<file path="config.mk">
export PLATFORM = asap7
export DESIGN_NAME = uart_tx_flat
export DESIGN_NICKNAME = d
export VERILOG_FILES = /design/src/rtl/uart_tx_pkg.sv /design/src/rtl/uart_tx_if.sv /design/src/rtl/uart_tx_sync_fifo.sv /design/src/rtl/uart_tx.sv /design/src/flat_wrapper.sv
export SDC_FILE = /design/constraint.sdc
export NUM_CORES = 1
export LEC_CHECK = 0
export ABC_AREA = 1
export BUFFER_PORTS_ARGS = -buffer_cell BUFx3_ASAP7_75t_R
export CAP_MARGIN = 0
export CORE_UTILIZATION = 55
export CORNER = BC
export DETAILED_ROUTE_END_ITERATION = 10
export GPL_TIMING_DRIVEN = 1
export PLACE_DENSITY_LB_ADDON = 0.08
export SLEW_MARGIN = 25
export SYNTH_ARGS = -nofsm -noshare
export SYNTH_HDL_FRONTEND = slang
export SYNTH_SLANG_ARGS = --single-unit
</file>
<file path="constraint.sdc">
# times in ps, capacitances in fF
create_clock -name i_clk -period 240 [get_ports i_clk]
set_input_delay 48 -clock i_clk [delete_from_list [all_inputs] [get_ports i_clk]]
set_output_delay 48 -clock i_clk [all_outputs]
set_load 5 [all_outputs]
</file>
<file path="src/rtl/uart_tx_pkg.sv">
// Shared UART definitions: word width, transmitter state encoding, bit-timing helper.
package uart_tx_pkg;

    localparam int DATA_BITS = 8;

    typedef enum logic [1:0] {
        IDLE,
        START,
        DATA,
        STOP
    } tx_state_t;

    // Clock cycles per line bit; integer division truncates toward zero.
    function automatic int clks_per_bit(input int clk_freq, input int baud);
        return clk_freq / baud;
    endfunction

endpackage

</file>
<file path="src/rtl/uart_tx_if.sv">
// Producer-side word handshake into the UART transmitter FIFO.
interface uart_tx_if;
    import uart_tx_pkg::*;

    logic [DATA_BITS-1:0] i_data_tx;
    logic                 i_valid_tx;
    logic                 o_ready_tx;

    modport master (output i_data_tx, output i_valid_tx, input  o_ready_tx);
    modport slave  (input  i_data_tx, input  i_valid_tx, output o_ready_tx);

endinterface

</file>
<file path="src/rtl/uart_tx_sync_fifo.sv">
// Single-clock FIFO with registered full/empty flags and wrap-bit pointers.
module sync_fifo #(
    parameter int WIDTH = 8,
    parameter int DEPTH = 4
) (
    input  logic             i_clk,
    input  logic             i_rst_n,
    input  logic             wr_en,
    input  logic [WIDTH-1:0] wr_data,
    output logic             full,
    input  logic             rd_en,
    output logic [WIDTH-1:0] rd_data,
    output logic             empty
);

    localparam int            AW      = $clog2(DEPTH);
    localparam logic [AW:0]   PTR_ONE = (AW+1)'(1);

    logic [WIDTH-1:0] mem [DEPTH];
    logic [AW:0]      wr_ptr, rd_ptr;
    logic [AW:0]      wr_ptr_next, rd_ptr_next;
    logic             push, pop;

    assign push    = wr_en && !full;
    assign pop     = rd_en && !empty;
    assign rd_data = mem[rd_ptr[AW-1:0]];

    // Next pointer values, used both for the pointer registers and the flag lookahead.
    // NOTE: every always_comb output gets a default first so no latch can be inferred.
    always_comb begin
        wr_ptr_next = wr_ptr;
        rd_ptr_next = rd_ptr;
        if (push) wr_ptr_next = wr_ptr + PTR_ONE;
        if (pop)  rd_ptr_next = rd_ptr + PTR_ONE;
    end

    // Pointers and flags; full when only the wrap bits differ, empty when pointers match.
    // NOTE: sequential state uses non-blocking assignments so all registers update together.
    always_ff @(posedge i_clk or negedge i_rst_n) begin
        if (!i_rst_n) begin
            wr_ptr <= '0;
            rd_ptr <= '0;
            full   <= 1'b0;
            empty  <= 1'b1;
        end else begin
            wr_ptr <= wr_ptr_next;
            rd_ptr <= rd_ptr_next;
            full   <= (wr_ptr_next[AW] != rd_ptr_next[AW]) &&
                      (wr_ptr_next[AW-1:0] == rd_ptr_next[AW-1:0]);
            empty  <= (wr_ptr_next == rd_ptr_next);
        end
    end

    // Storage write port.
    // NOTE: storage is not reset; the pointers alone define which entries are valid.
    always_ff @(posedge i_clk) begin
        if (push) mem[wr_ptr[AW-1:0]] <= wr_data;
    end

endmodule

</file>
<file path="src/rtl/uart_tx.sv">
// UART transmitter: input FIFO feeding a start/data/stop serialiser on an idle-high line.
module uart_tx
    import uart_tx_pkg::*;
#(
    parameter int CLK_FREQ   = 50_000_000,
    parameter int BAUD       = 115200,
    parameter int STOP_BITS  = 1,
    parameter int FIFO_DEPTH = 4
) (
    input  logic      i_clk,
    input  logic      i_rst_n,
    uart_tx_if.slave  bus,
    input  logic      i_enb_tx,
    output logic      o_data_tx,
    output logic      o_busy_tx
);

    localparam int                 CPB       = clks_per_bit(CLK_FREQ, BAUD);
    localparam int                 BAUD_W    = $clog2(CPB + 1);
    localparam int                 IDX_W     = $clog2(DATA_BITS);
    localparam logic [BAUD_W-1:0]  BAUD_LAST = BAUD_W'(CPB - 1);
    localparam logic [BAUD_W-1:0]  BAUD_ONE  = BAUD_W'(1);
    localparam logic [IDX_W-1:0]   DATA_LAST = IDX_W'(DATA_BITS - 1);
    localparam logic [IDX_W-1:0]   STOP_LAST = IDX_W'(STOP_BITS - 1);
    localparam logic [IDX_W-1:0]   IDX_ONE   = IDX_W'(1);

    tx_state_t            state;
    logic [BAUD_W-1:0]    baud_cnt;
    logic [IDX_W-1:0]     bit_idx;
    logic [DATA_BITS-1:0] shift;
    logic [DATA_BITS-1:0] fifo_rd_data;
    logic                 fifo_full, fifo_empty;
    logic                 bit_done, stop_done, pop;

    sync_fifo #(
        .WIDTH (DATA_BITS),
        .DEPTH (FIFO_DEPTH)
    ) u_fifo (
        .i_clk   (i_clk),
        .i_rst_n (i_rst_n),
        .wr_en   (bus.i_valid_tx),
        .wr_data (bus.i_data_tx),
        .full    (fifo_full),
        .rd_en   (pop),
        .rd_data (fifo_rd_data),
        .empty   (fifo_empty)
    );

    assign bus.o_ready_tx = !fifo_full;

    // A new frame may only start from IDLE or at the very end of the last stop bit.
    assign bit_done  = (baud_cnt == BAUD_LAST);
    assign stop_done = (state == STOP) && bit_done && (bit_idx == STOP_LAST);
    assign pop       = !fifo_empty && i_enb_tx && ((state == IDLE) || stop_done);

    // Frame sequencer with registered line and busy outputs.
    always_ff @(posedge i_clk or negedge i_rst_n) begin
        if (!i_rst_n) begin
            state     <= IDLE;
            baud_cnt  <= '0;
            bit_idx   <= '0;
            shift     <= '0;
            o_data_tx <= 1'b1;
            o_busy_tx <= 1'b0;
        end else begin
            case (state)
                IDLE: begin
                    if (pop) begin
                        state     <= START;
                        shift     <= fifo_rd_data;
                        baud_cnt  <= '0;
                        bit_idx   <= '0;
                        o_data_tx <= 1'b0;
                        o_busy_tx <= 1'b1;
                    end
                end
                START: begin
                    if (bit_done) begin
                        state     <= DATA;
                        baud_cnt  <= '0;
                        bit_idx   <= '0;
                        o_data_tx <= shift[0];
                    end else begin
                        baud_cnt <= baud_cnt + BAUD_ONE;
                    end
                end
                DATA: begin
                    if (bit_done) begin
                        baud_cnt <= '0;
                        shift    <= shift >> 1;
                        if (bit_idx == DATA_LAST) begin
                            state     <= STOP;
                            bit_idx   <= '0;
                            o_data_tx <= 1'b1;
                        end else begin
                            bit_idx   <= bit_idx + IDX_ONE;
                            o_data_tx <= shift[1];
                        end
                    end else begin
                        baud_cnt <= baud_cnt + BAUD_ONE;
                    end
                end
                STOP: begin
                    if (bit_done) begin
                        baud_cnt <= '0;
                        if (bit_idx == STOP_LAST) begin
                            bit_idx <= '0;
                            if (pop) begin
                                // Back-to-back frame: no idle gap, busy stays high.
                                state     <= START;
                                shift     <= fifo_rd_data;
                                o_data_tx <= 1'b0;
                            end else begin
                                state     <= IDLE;
                                o_busy_tx <= 1'b0;
                            end
                        end else begin
                            bit_idx <= bit_idx + IDX_ONE;
                        end
                    end else begin
                        baud_cnt <= baud_cnt + BAUD_ONE;
                    end
                end
                default: begin
                    state     <= IDLE;
                    o_data_tx <= 1'b1;
                    o_busy_tx <= 1'b0;
                end
            endcase
        end
    end

endmodule

</file>
<file path="src/flat_wrapper.sv">
// flat-port wrapper written by rule: the top's interface ports become plain ports
module uart_tx_flat import uart_tx_pkg::*;
#(
    parameter int CLK_FREQ   = 50_000_000,
    parameter int BAUD       = 115200,
    parameter int STOP_BITS  = 1,
    parameter int FIFO_DEPTH = 4
)
  (i_clk, i_rst_n, i_enb_tx, o_data_tx, o_busy_tx, bus_i_data_tx, bus_i_valid_tx, bus_o_ready_tx);
  uart_tx_if bus_i ();
  input  logic i_clk;
  input  logic i_rst_n;
  input  logic i_enb_tx;
  output logic o_data_tx;
  output logic o_busy_tx;
  input wire logic [$bits(bus_i.i_data_tx)-1:0] bus_i_data_tx;
  input wire logic [$bits(bus_i.i_valid_tx)-1:0] bus_i_valid_tx;
  output wire logic [$bits(bus_i.o_ready_tx)-1:0] bus_o_ready_tx;
  assign bus_i.i_data_tx = bus_i_data_tx;
  assign bus_i.i_valid_tx = bus_i_valid_tx;
  assign bus_o_ready_tx = bus_i.o_ready_tx;
  uart_tx #(.CLK_FREQ(CLK_FREQ), .BAUD(BAUD), .STOP_BITS(STOP_BITS), .FIFO_DEPTH(FIFO_DEPTH)) u_core (.i_clk(i_clk), .i_rst_n(i_rst_n), .bus(bus_i), .i_enb_tx(i_enb_tx), .o_data_tx(o_data_tx), .o_busy_tx(o_busy_tx));
endmodule
</file>
# Word-level counts from Yosys, hierarchy flattened
# Memory sizes are Yosys's and may differ from the RTL's.
# Index checks and enable logic that the tools add are counted.
[totals]
in_bits = 12
memories = 1
register_bits = 32
word_cells = 89
ramBits = 32
[mem_list]
columns = ["memory", "words", "width", "read_ports", "rd_clocked_by_memory_dff", "write_ports", "line_no", "source"]
rows = [
  ["u_core.u_fifo.mem", 4, 8, 1, 0, 1, "uart_tx_sync_fifo.sv:19", "logic [WIDTH-1:0] mem [DEPTH];"],
]
[op_classes]
n_mux = 39
n_addsub = 4
reduce_logical = 20
eq_ne = 15
[op_table]
columns = ["cell", "count"]
rows = [
  ["$mux 8", 4],
  ["$mux 3", 8],
  ["$pmux 8 s3", 1],
  ["$mux 9", 2],
  ["$pmux 9 s2", 1],
  ["$mux 1", 13],
  ["$mux 2", 6],
  ["$pmux 3 s4", 1],
  ["$reduce_and 4->1", 3],
  ["$add 3x1->3 const B", 3],
  ["$add 9x1->9 const B", 1],
  ["$eq 9x9->1 const B", 1],
  ["$ne 2x1->1 const B", 4],
  ["$pmux 2 s4", 1],
  ["$logic_and 1x1->1", 7],
  ["$ne 2x2->1 const B", 3],
  ["$reduce_and 6->1", 1],
  ["$reduce_and 5->1", 1],
  ["$eq 2x2->1 const B", 2],
  ["$pmux 1 s4", 1],
  ["$eq 3x3->1", 1],
  ["$eq 3x3->1 const B", 1],
  ["$logic_not 3->1", 1],
  ["$reduce_bool 3->1", 1],
  ["other kinds (9)", 10],
]

# Logic depth before layout (Yosys ltp)
# Gate-level depths: netlist (run 1).
[logic_depth]
ltp_word = 9
mapped_depth = 10
ltp_nobuf = 10

# Hierarchy
# Synthesis (run 1) repeated with hierarchy kept, for this count alone.
[unflattened]
cells_unflattened = 395
area_unflattened_um2 = 52.750
[modules_own_cells]
columns = ["mod", "instances", "cells_per_inst", "area_per_inst_um2"]
rows = [
  ["sync_fifo", 1, 202, 27.673],
  ["uart_tx", 1, 193, 25.078],
]

# Worst setup path after synthesis (run 1)
# OpenSTA, ideal clock, no wires.
[synth_timing]
path_kind = "reg-to-reg"
start = "reg u_core.u_fifo.full"
end = "reg u_core.u_fifo.empty"
arrival_time_ps = 196.1
setup_slack_ps = 28.8
t_required_ps = 224.9
path_stages_with_launch = 9
synth_period_minus_slack_ps = 211.2
path_buffers = 0
path_cell_list = "DFFASRHQNx1 NAND2x2 NOR2x1 NAND2x2 XNOR2x2 INVx1 NAND3x1 NAND2x1 NOR3x1"
[synth_between]
elab_chain_cells = 4
[synth_rtl]
columns = ["element", "line_no", "source"]
rows = [
  ["from (decl)", "uart_tx_sync_fifo.sv:10", "output logic full,"],
  ["from (signal assigned)", "uart_tx_sync_fifo.sv:48", "full <= (wr_ptr_next[AW] != rd_ptr_next[AW]) &&"],
  ["$logic_not 1->1", "uart_tx_sync_fifo.sv:24", "assign push = wr_en && !full;"],
  ["$logic_and 1x1->1", "uart_tx_sync_fifo.sv:24", ""],
  ["$mux 3", "uart_tx_sync_fifo.sv:33", "if (push) wr_ptr_next = wr_ptr + PTR_ONE;"],
  ["named net u_core.u_fifo.wr_ptr_next[2]", "uart_tx_sync_fifo.sv:21", "logic [AW:0] wr_ptr_next, rd_ptr_next;"],
  ["$eq 3x3->1", "uart_tx_sync_fifo.sv:50", "empty <= (wr_ptr_next == rd_ptr_next);"],
  ["to (signal assigned)", "uart_tx_sync_fifo.sv:50", ""],
  ["to (decl)", "uart_tx_sync_fifo.sv:13", "output logic empty"],
]
# The timed path passes the listed nets, and every way through them passes these cells.
# A chain may end at the register's enable or synchronous reset.

# Final worst setup path (run 1)
[layout_timing]
start = "reg u_core.baud_cnt[4]"
end = "reg u_core.shift[5]"
[layout_between]
elab_chain_cells = 9
elab_cells_between_ends = 12
[layout_rtl]
columns = ["element", "line_no", "source"]
rows = [
  ["from (decl)", "uart_tx.sv:28", "logic [BAUD_W-1:0] baud_cnt;"],
  ["from (signal assigned)", "uart_tx.sv:84", "baud_cnt <= baud_cnt + BAUD_ONE;"],
  ["from (signal assigned)", "uart_tx.sv:100", "baud_cnt <= baud_cnt + BAUD_ONE;"],
  ["from (signal assigned)", "uart_tx.sv:121", "baud_cnt <= baud_cnt + BAUD_ONE;"],
  ["$eq 9x9->1 (*)", "uart_tx.sv:52", "assign bit_done = (baud_cnt == BAUD_LAST);"],
  ["$logic_and 1x1->1 (2 in a row)", "uart_tx.sv:53", "assign stop_done = (state == STOP) && bit_done && (bit_idx == STOP_LAST);"],
  ["$logic_or 1x1->1", "uart_tx.sv:54", "assign pop = !fifo_empty && i_enb_tx && ((state == IDLE) || stop_done);"],
  ["$logic_and 1x1->1", "uart_tx.sv:54", ""],
  ["$mux 8 (3 in a row)", "--", ""],
  ["$pmux 8 s3", "--", ""],
  ["to (signal assigned)", "uart_tx.sv:70", "shift <= fifo_rd_data;"],
  ["to (signal assigned)", "uart_tx.sv:90", "shift <= shift >> 1;"],
  ["to (signal assigned)", "uart_tx.sv:111", "shift <= fifo_rd_data;"],
  ["to (decl)", "uart_tx.sv:30", "logic [DATA_BITS-1:0] shift;"],
]
# Mark *: on every way between the ends. The rest lies on a longest branch, timed or not. The select of a mux whose other input is x is not followed.

==> flow_summary.yaml, run 1 <==
clock_tree:
  cts_htree_levels: 3
  post-cts-setup-buffers: 0
  ctsHoldBuffers: 0
  root_buffer: "BUFx2"
  clkTransAtPathRegs_ps: 29
  numCtsBuffers: 9
  insertion_delay_ps: 47
  clock_sinks: 64
  cts_tree: "built"
  cts.path.max_buffers: 2
  ctsResizeCount: 0
grt:
  use_m4_pct: 2.375
  grt_busiest_layer: "M2"
  use_m2_pct: 17.98
  grt_overflow: 0
  grt_usage_pct: 7.667
  grt_max_degree: 33
  grtUsagem3_pct: 15.20
  grt_pass1_vias: 2960
  grt_pass1_wl_um: 1334
power_and_ir_drop:
  internal_power_uw: 921.6
  leakage_uw: 0.03198
  power_frac_comb_pct: 34.0
  ir_drop_mv: 6.235
  clock_power_share_pct: 21.6
  p_sw_share_pct: 33.87
  p_seq_share_pct: 44.4
  power_uw: 1394
  switchingPower_uw: 472.0
  cellPowerDensity_nw_per_um2: 25100
die:
  die_w_um: 11.48
  die_h_um: 11.48
  io-pin-count: 15
  start_util_pct: 57.01
  design.core.area_um2: 86.75
  die_area_um2: 131.8
  rows: 34
placement:
  placed_cells: 465
  place_congestion: 0.5361
  preCtsSetupSlack_ps: 19.65
  portBuffers: 14
  dpl.hpwl_um: 557.4
synthesis:
  synthArstFlopShare_pct: 50.00
  synth_area_um2: 49.46
  synthDistinctLibCells: 34
  synth-seq-cells: 64
  synthCells: 356
  yosysWarnings: 1
  avgSynthCellArea_um2: 0.1389
  synthFlopType: "DFFHQNx1"
  yosysSeqAreaShare_pct: 43.40
detailed_routing:
  antenna_left: 0
  vias: 3134
  drt_wl_total_um: 787
  drcViolationCount: 0
  viasPerCell: 6.516
  drtIter0Drc: 64
  wl_per_cell_um: 1.636
  drt-pass1-iter-count: 3
sta:
  grt_setup_unrepaired: "no"
  finalSetupViolCount: 0
  tightest_slew_ps: 114.1
  timing.fmax_mhz: 4416
  hold_viol_final: 0
  tns_ps: 0
  fin_crit_sh_pct: 94.35
  slew_viol_final: 0
  fin_worst_skew_ps: 4.189
  fin_crit_ps: 226.4
  relSlewSlack_pct: 64.34
  setup_slack_ps: 13.56
critical_path:
  critPathRequiredTime_ps: 274
  worstSetupPathType: "reg -> reg"
  worst_path_largest_cell_delay_ps: 55
  crit_fanout: 11
  cp-end-kind: "flop"
  crit_top_cell: "NOR2x1"
  worstPathArrival_ps: 260
  critical_path.slowest_cell: "DFFASRHQNx1"
  crit_chain: "NOR2x1, INVx1, NOR2x1, AOI21x1, AO21x2, INVx2, NOR2x1, AO21x1"
  crit_path_start_kind: "flop"
outcome:
  outcome: "finished, final reports clean"
worst_hold_path:
  holdCritPathClass: "in -> async"
finish:
  area_delta_synth_final_pct: 12.26
  nNetsFinal: 420
  drive_above_1_share_pct: 24.46
  diodes: 0
  fin_util_pct: 64.00
  final-instance-count-excl-fill: 481
flow_run:
  drv_cap: 0
[layer usage]
layer	share of wire (%)	routed length, um	up-vias
M7	0	0	-
M6	0	0	0
M5	1.9	15	0
M4	6.5	51	14
M3	49	387	127
M2	42	333	1743
M1	-	-	1250
[flip-flops by register name, indices dropped and copies added, names as in the netlist, 2 cells and up]
name	cells
u_core.state	2
u_core.u_fifo.rd_ptr	3
u_core.u_fifo.mem	32
u_core.u_fifo.wr_ptr	3
u_core.shift	8
u_core.bit_idx	3
u_core.baud_cnt	9
[cells in the mapped netlist, drive strengths merged, types with 7 or more instances]
cell type / n / share of area, %
NOR2: 28 / 5.0
OAI21: 17 / 4.0
DFFASRHQN: 32 / 25
OA21: 34 / 7.0
NAND2: 58 / 11
INV: 37 / 3.7
DFFHQN: 32 / 19
AO21: 51 / 9.1
NOR3: 7 / 2.3
AOI21: 9 / 2.1
BUF: 12 / 2.2
[area by class of cell]
cell class / count / area (um^2)
flip-flops and latches: 64 / 21.46
fillers: 473 / 31.23
well taps: 68 / 1.983
inverters: 37 / 1.852
multi-input cells: 242 / 25.02
clock buffers: 10 / 1.094
repair buffers: 22 / 1.925
tie cells: 32 / 1.400
clock inverters: 6 / 0.7873
[final timing paths]
kind	startpoint	to	slack [ps]	depth (start not counted)
max	u_core.baud_cnt[4]$_DFFE_PN0P_	u_core.shift[5]$_DFFE_PN0P_	14	8
min	i_rst_n	u_core.u_fifo.full$_DFF_PN0_	2	1
max reg2reg	u_core.baud_cnt[4]$_DFFE_PN0P_	u_core.shift[5]$_DFFE_PN0P_	14	8
min reg2reg	u_core.shift[0]$_DFFE_PN0P_	u_core.shift[0]$_DFFE_PN0P_	39	1
max in group asynchronous	i_rst_n	u_core.o_data_tx$_DFFE_PN1P_	190	1
min in group i_clk	bus_i_data_tx[2]	u_core.u_fifo.mem[2][2]$_DFFE_PP_	14	2
[critical path: cells and delay by family, from the launching register on]
family                 cells  cell delay [ps]
buffers and inverters      2               38
flip-flops                 1               55
AND/OR/NAND/NOR            3               42
AO/OA/AOI/OAI              3               75
[stage by stage]
step	cell area [um^2]	hold WS, ps
6_report	55.52	2.497
5_1_grt	55.52	0.4151
4_1_cts	55.52	3.575
3_5_place_dp	53.64	38.59
3_3_place_gp	53.64	37.94
2_1_floorplan	50.81	22.21
[placed cells by master, fill, tap and decap left out, types with 3 or more instances in the layout]
master       Yosys  layout
NAND2x1         54      54
AO21x1          50      50
OA21x2          34      34
DFFASRHQNx1     32      32
TIEHIx1          1      32
DFFHQNx1        32      32
INVx1           29      29
NOR2x1          28      28
BUFx3            1      22
OAI21x1         17      17
AOI21x1          9       9
BUFx2            8       9
NOR3x1           7       7
XOR2x2           6       6
AND2x2           5       5
AO32x1           5       5
NAND2x2          4       4
INVx2            4       4
NAND3x1          4       4
INVx5            2       4
INVx3            2       4
AND3x1           4       4
OAI22x1          3       3
[power by group through the flow]
stage | Clock [uW] | Combinational (uW) | Sequential, uW
6_report | 301 | 473 | 619
5_1_grt | 317 | 495 | 626
4_1_cts | 304 | 474 | 619
3_5_place_dp | 0 | 471 | 632
3_3_place_gp | 0 | 467 | 632
2_1_floorplan | 0 | 431 | 629
[kinds of logic after synthesis]
group                  after synthesis  synth area share (%)
flip-flops                          64                 43.40
XOR/XNOR                             9                 2.948
other                                1               0.08844
AO/OA/AOI/OAI                      123                 25.50
AND/OR/NAND/NOR                    110                 22.14
buffers and inverters               49                 5.926
Power figures use the tool's default switching activity.
==> run 2, diff against run 1 <==
Settings changed: CORE_UTILIZATION 55 to 61, SLEW_MARGIN 25 to default.
==> run 2 against run 1 <==
Compared with the run above:
- count of clock-buffer cells in the layout did not move
- final cell count decreased by 0.42%
- flip-flop and latch count is the same
- non-clock buffer count unchanged
- worst setup slack worse by 1.0 ps
- clock power about the same
- sequential power is essentially flat
- first-iteration DRC count grew 28%
- register-to-register slack is essentially flat
- critical path type unchanged
- highest routed layer unchanged
==> flow_summary.yaml, run 2 (synthesis gave the netlist of run 1 again) <==
outcome:
  outcome: "finished, final reports clean"
grt:
  grt_overflow: 0
  grt_pass1_wl_um: 1337
  grt_usage_pct: 8.477
  grt_pass1_vias: 2965
  grt_max_degree: 33
  use_m4_pct: 1.983
  use_m2_pct: 19.81
  grt_busiest_layer: "M2"
  grtUsagem3_pct: 17.04
power_and_ir_drop:
  leakage_uw: 0.03199
  internal_power_uw: 922.4
  switchingPower_uw: 475.6
  power_frac_comb_pct: 34.0
  clock_power_share_pct: 21.8
  p_sw_share_pct: 34.02
  cellPowerDensity_nw_per_um2: 25200
  p_seq_share_pct: 44.3
  ir_drop_mv: 5.224
placement:
  portBuffers: 14
  place_area_um2: 53.58
  place_congestion: 0.5936
  dpl.hpwl_um: 560
detailed_routing:
  drcViolationCount: 0
  wl_m3_um: 401
  viasPerCell: 6.724
  m4_length_um: 65
  wl_m2_um: 314
  drtIter0Drc: 82
  drt-pass1-iter-count: 3
  drt_wl_total_um: 800
  antenna_left: 0
  vias: 3221
  wl_per_cell_um: 1.670
clock_tree:
  ctsHoldBuffers: 0
  cts.path.max_buffers: 2
  cts_htree_levels: 3
  clkTransAtPathRegs_ps: 29
  numCtsBuffers: 9
  post-cts-setup-buffers: 0
  insertion_delay_ps: 48
  root_buffer: "BUFx2"
  clock_sinks: 64
  cts_tree: "built"
  ctsResizeCount: 0
finish:
  drive_above_1_share_pct: 24.46
  largest_reg_flops: 32
  diodes: 0
  nNetsFinal: 420
  mostFrequentLayoutCells: "54 x NAND2x1, 50 x AO21x1, 34 x OA21x2"
  fillers: 433
  fin_area_um2: 55.48
  area_delta_synth_final_pct: 12.18
  final_common_cell: "NAND2x1"
  multi_input_area_um2: 25.02
  seq_area_um2: 21.46
critical_path:
  cp-end-kind: "flop"
  worstPathArrival_ps: 269
  crit_chain: "XNOR2x1, NAND3x2, INVx3, AOI21x1, OAI21x1, NAND2x1, NOR3x1"
  critical_path.slowest_cell: "DFFASRHQNx1"
  worstSetupPathType: "reg -> reg"
  crit_path_start_kind: "flop"
  cp.buffers_inverters: 1
  crit_fanout: 10
  reg2reg_slack_ps: 13
  critPathRequiredTime_ps: 282
  worst_path_largest_cell_delay_ps: 70
  crit_family: "flip-flops"
sta:
  fin_crit_sh_pct: 94.77
  hold_viol_final: 0
  tightest_slew_ps: 115.7
  fin_worst_skew_ps: 4.088
  fin_crit_ps: 227.4
  timing.fmax_mhz: 4397
  relSlewSlack_pct: 63.85
  slew_viol_final: 0
  grt_setup_unrepaired: "no"
  finalSetupViolCount: 0
  tns_ps: 0
die:
  die_area_um2: 121.1
  design.core.area_um2: 79.87
  io-pin-count: 15
  rows: 33
  die_w_um: 11.00
  die_h_um: 11.00
  start_util_pct: 61.92
worst_hold_path:
  holdCritPathClass: "in -> async"
flow_run:
  drv_cap: 0
==> run 2: changes by cell type in the layout (fill, tap and decap cells not counted) <==
| cell | before | now |
|---|---|---|
| INVx5 | 4 | 5 |
| CKINVDCx5p33 | 1 | 0 |
| INVx6 | 1 | 0 |
| CKINVDCx6p67 | 0 | 1 |
==> run 2: power by group through the flow <==
| stage | clock network, uW | registers, uW | logic (uW) |
|---|---|---|---|
| 2_1_floorplan | 0 | 629 | 431 |
| 3_3_place_gp | 0 | 632 | 467 |
| 3_5_place_dp | 0 | 633 | 471 |
| 4_1_cts | 305 | 619 | 475 |
| 5_1_grt | 319 | 625 | 496 |
| 6_report | 304 | 619 | 475 |
==> run 2: worst paths after layout <==
path / start / to / cells after the start
setup / recovery: u_core.state[0]$_DFFE_PN0P_ / u_core.u_fifo.empty$_DFF_PN1_ / 7
hold / removal: i_rst_n / u_core.shift[5]$_DFFE_PN0P_ / 1
setup reg to reg: u_core.state[0]$_DFFE_PN0P_ / u_core.u_fifo.empty$_DFF_PN1_ / 7
hold reg to reg: u_core.o_busy_tx$_DFFE_PN0P_ / u_core.o_busy_tx$_DFFE_PN0P_ / 1
max in group asynchronous: i_rst_n / u_core.u_fifo.empty$_DFF_PN1_ / 1
min in group i_clk: bus_i_data_tx[3] / u_core.u_fifo.mem[0][3]$_DFFE_PP_ / 2
==> run 2: area by class of cell <==
class                      count  share of cell area, %
multi-input combinational    242                  45.10
sequential                    64                  38.69
timing repair buffer          22                  3.469
clock inverter                 6                  1.445
inverter                      37                  3.338
clock buffer                  10                  1.971
tap                           66                  3.469
tie                           32                  2.523
==> run 2: metal layers <==
layer / share of wire (%) / vias to the layer above
M1: - / 1250
M7: 0 / -
M5: 2.3 / 0
M4: 8.1 / 22
M6: 0 / 0
M3: 50 / 155
M2: 39 / 1794
==> run 2: per-stage QoR <==
step / total power, uW / utilization (%) / hold slack, ps / setup WS, ps / std cells
detailed placement: 1104 / 67.09 / 38.20 / 20.30 / 463
CTS: 1399 / 69.46 / 4.953 / 15.12 / 479
floorplan: 1059 / - / 22.21 / 28.76 / 387
finish: 1398 / 69.46 / 2.358 / 12.55 / 479
global route: 1440 / 69.46 / 1.103 / 6.715 / 479
global placement: 1098 / 67.09 / 37.91 / 23.19 / 463
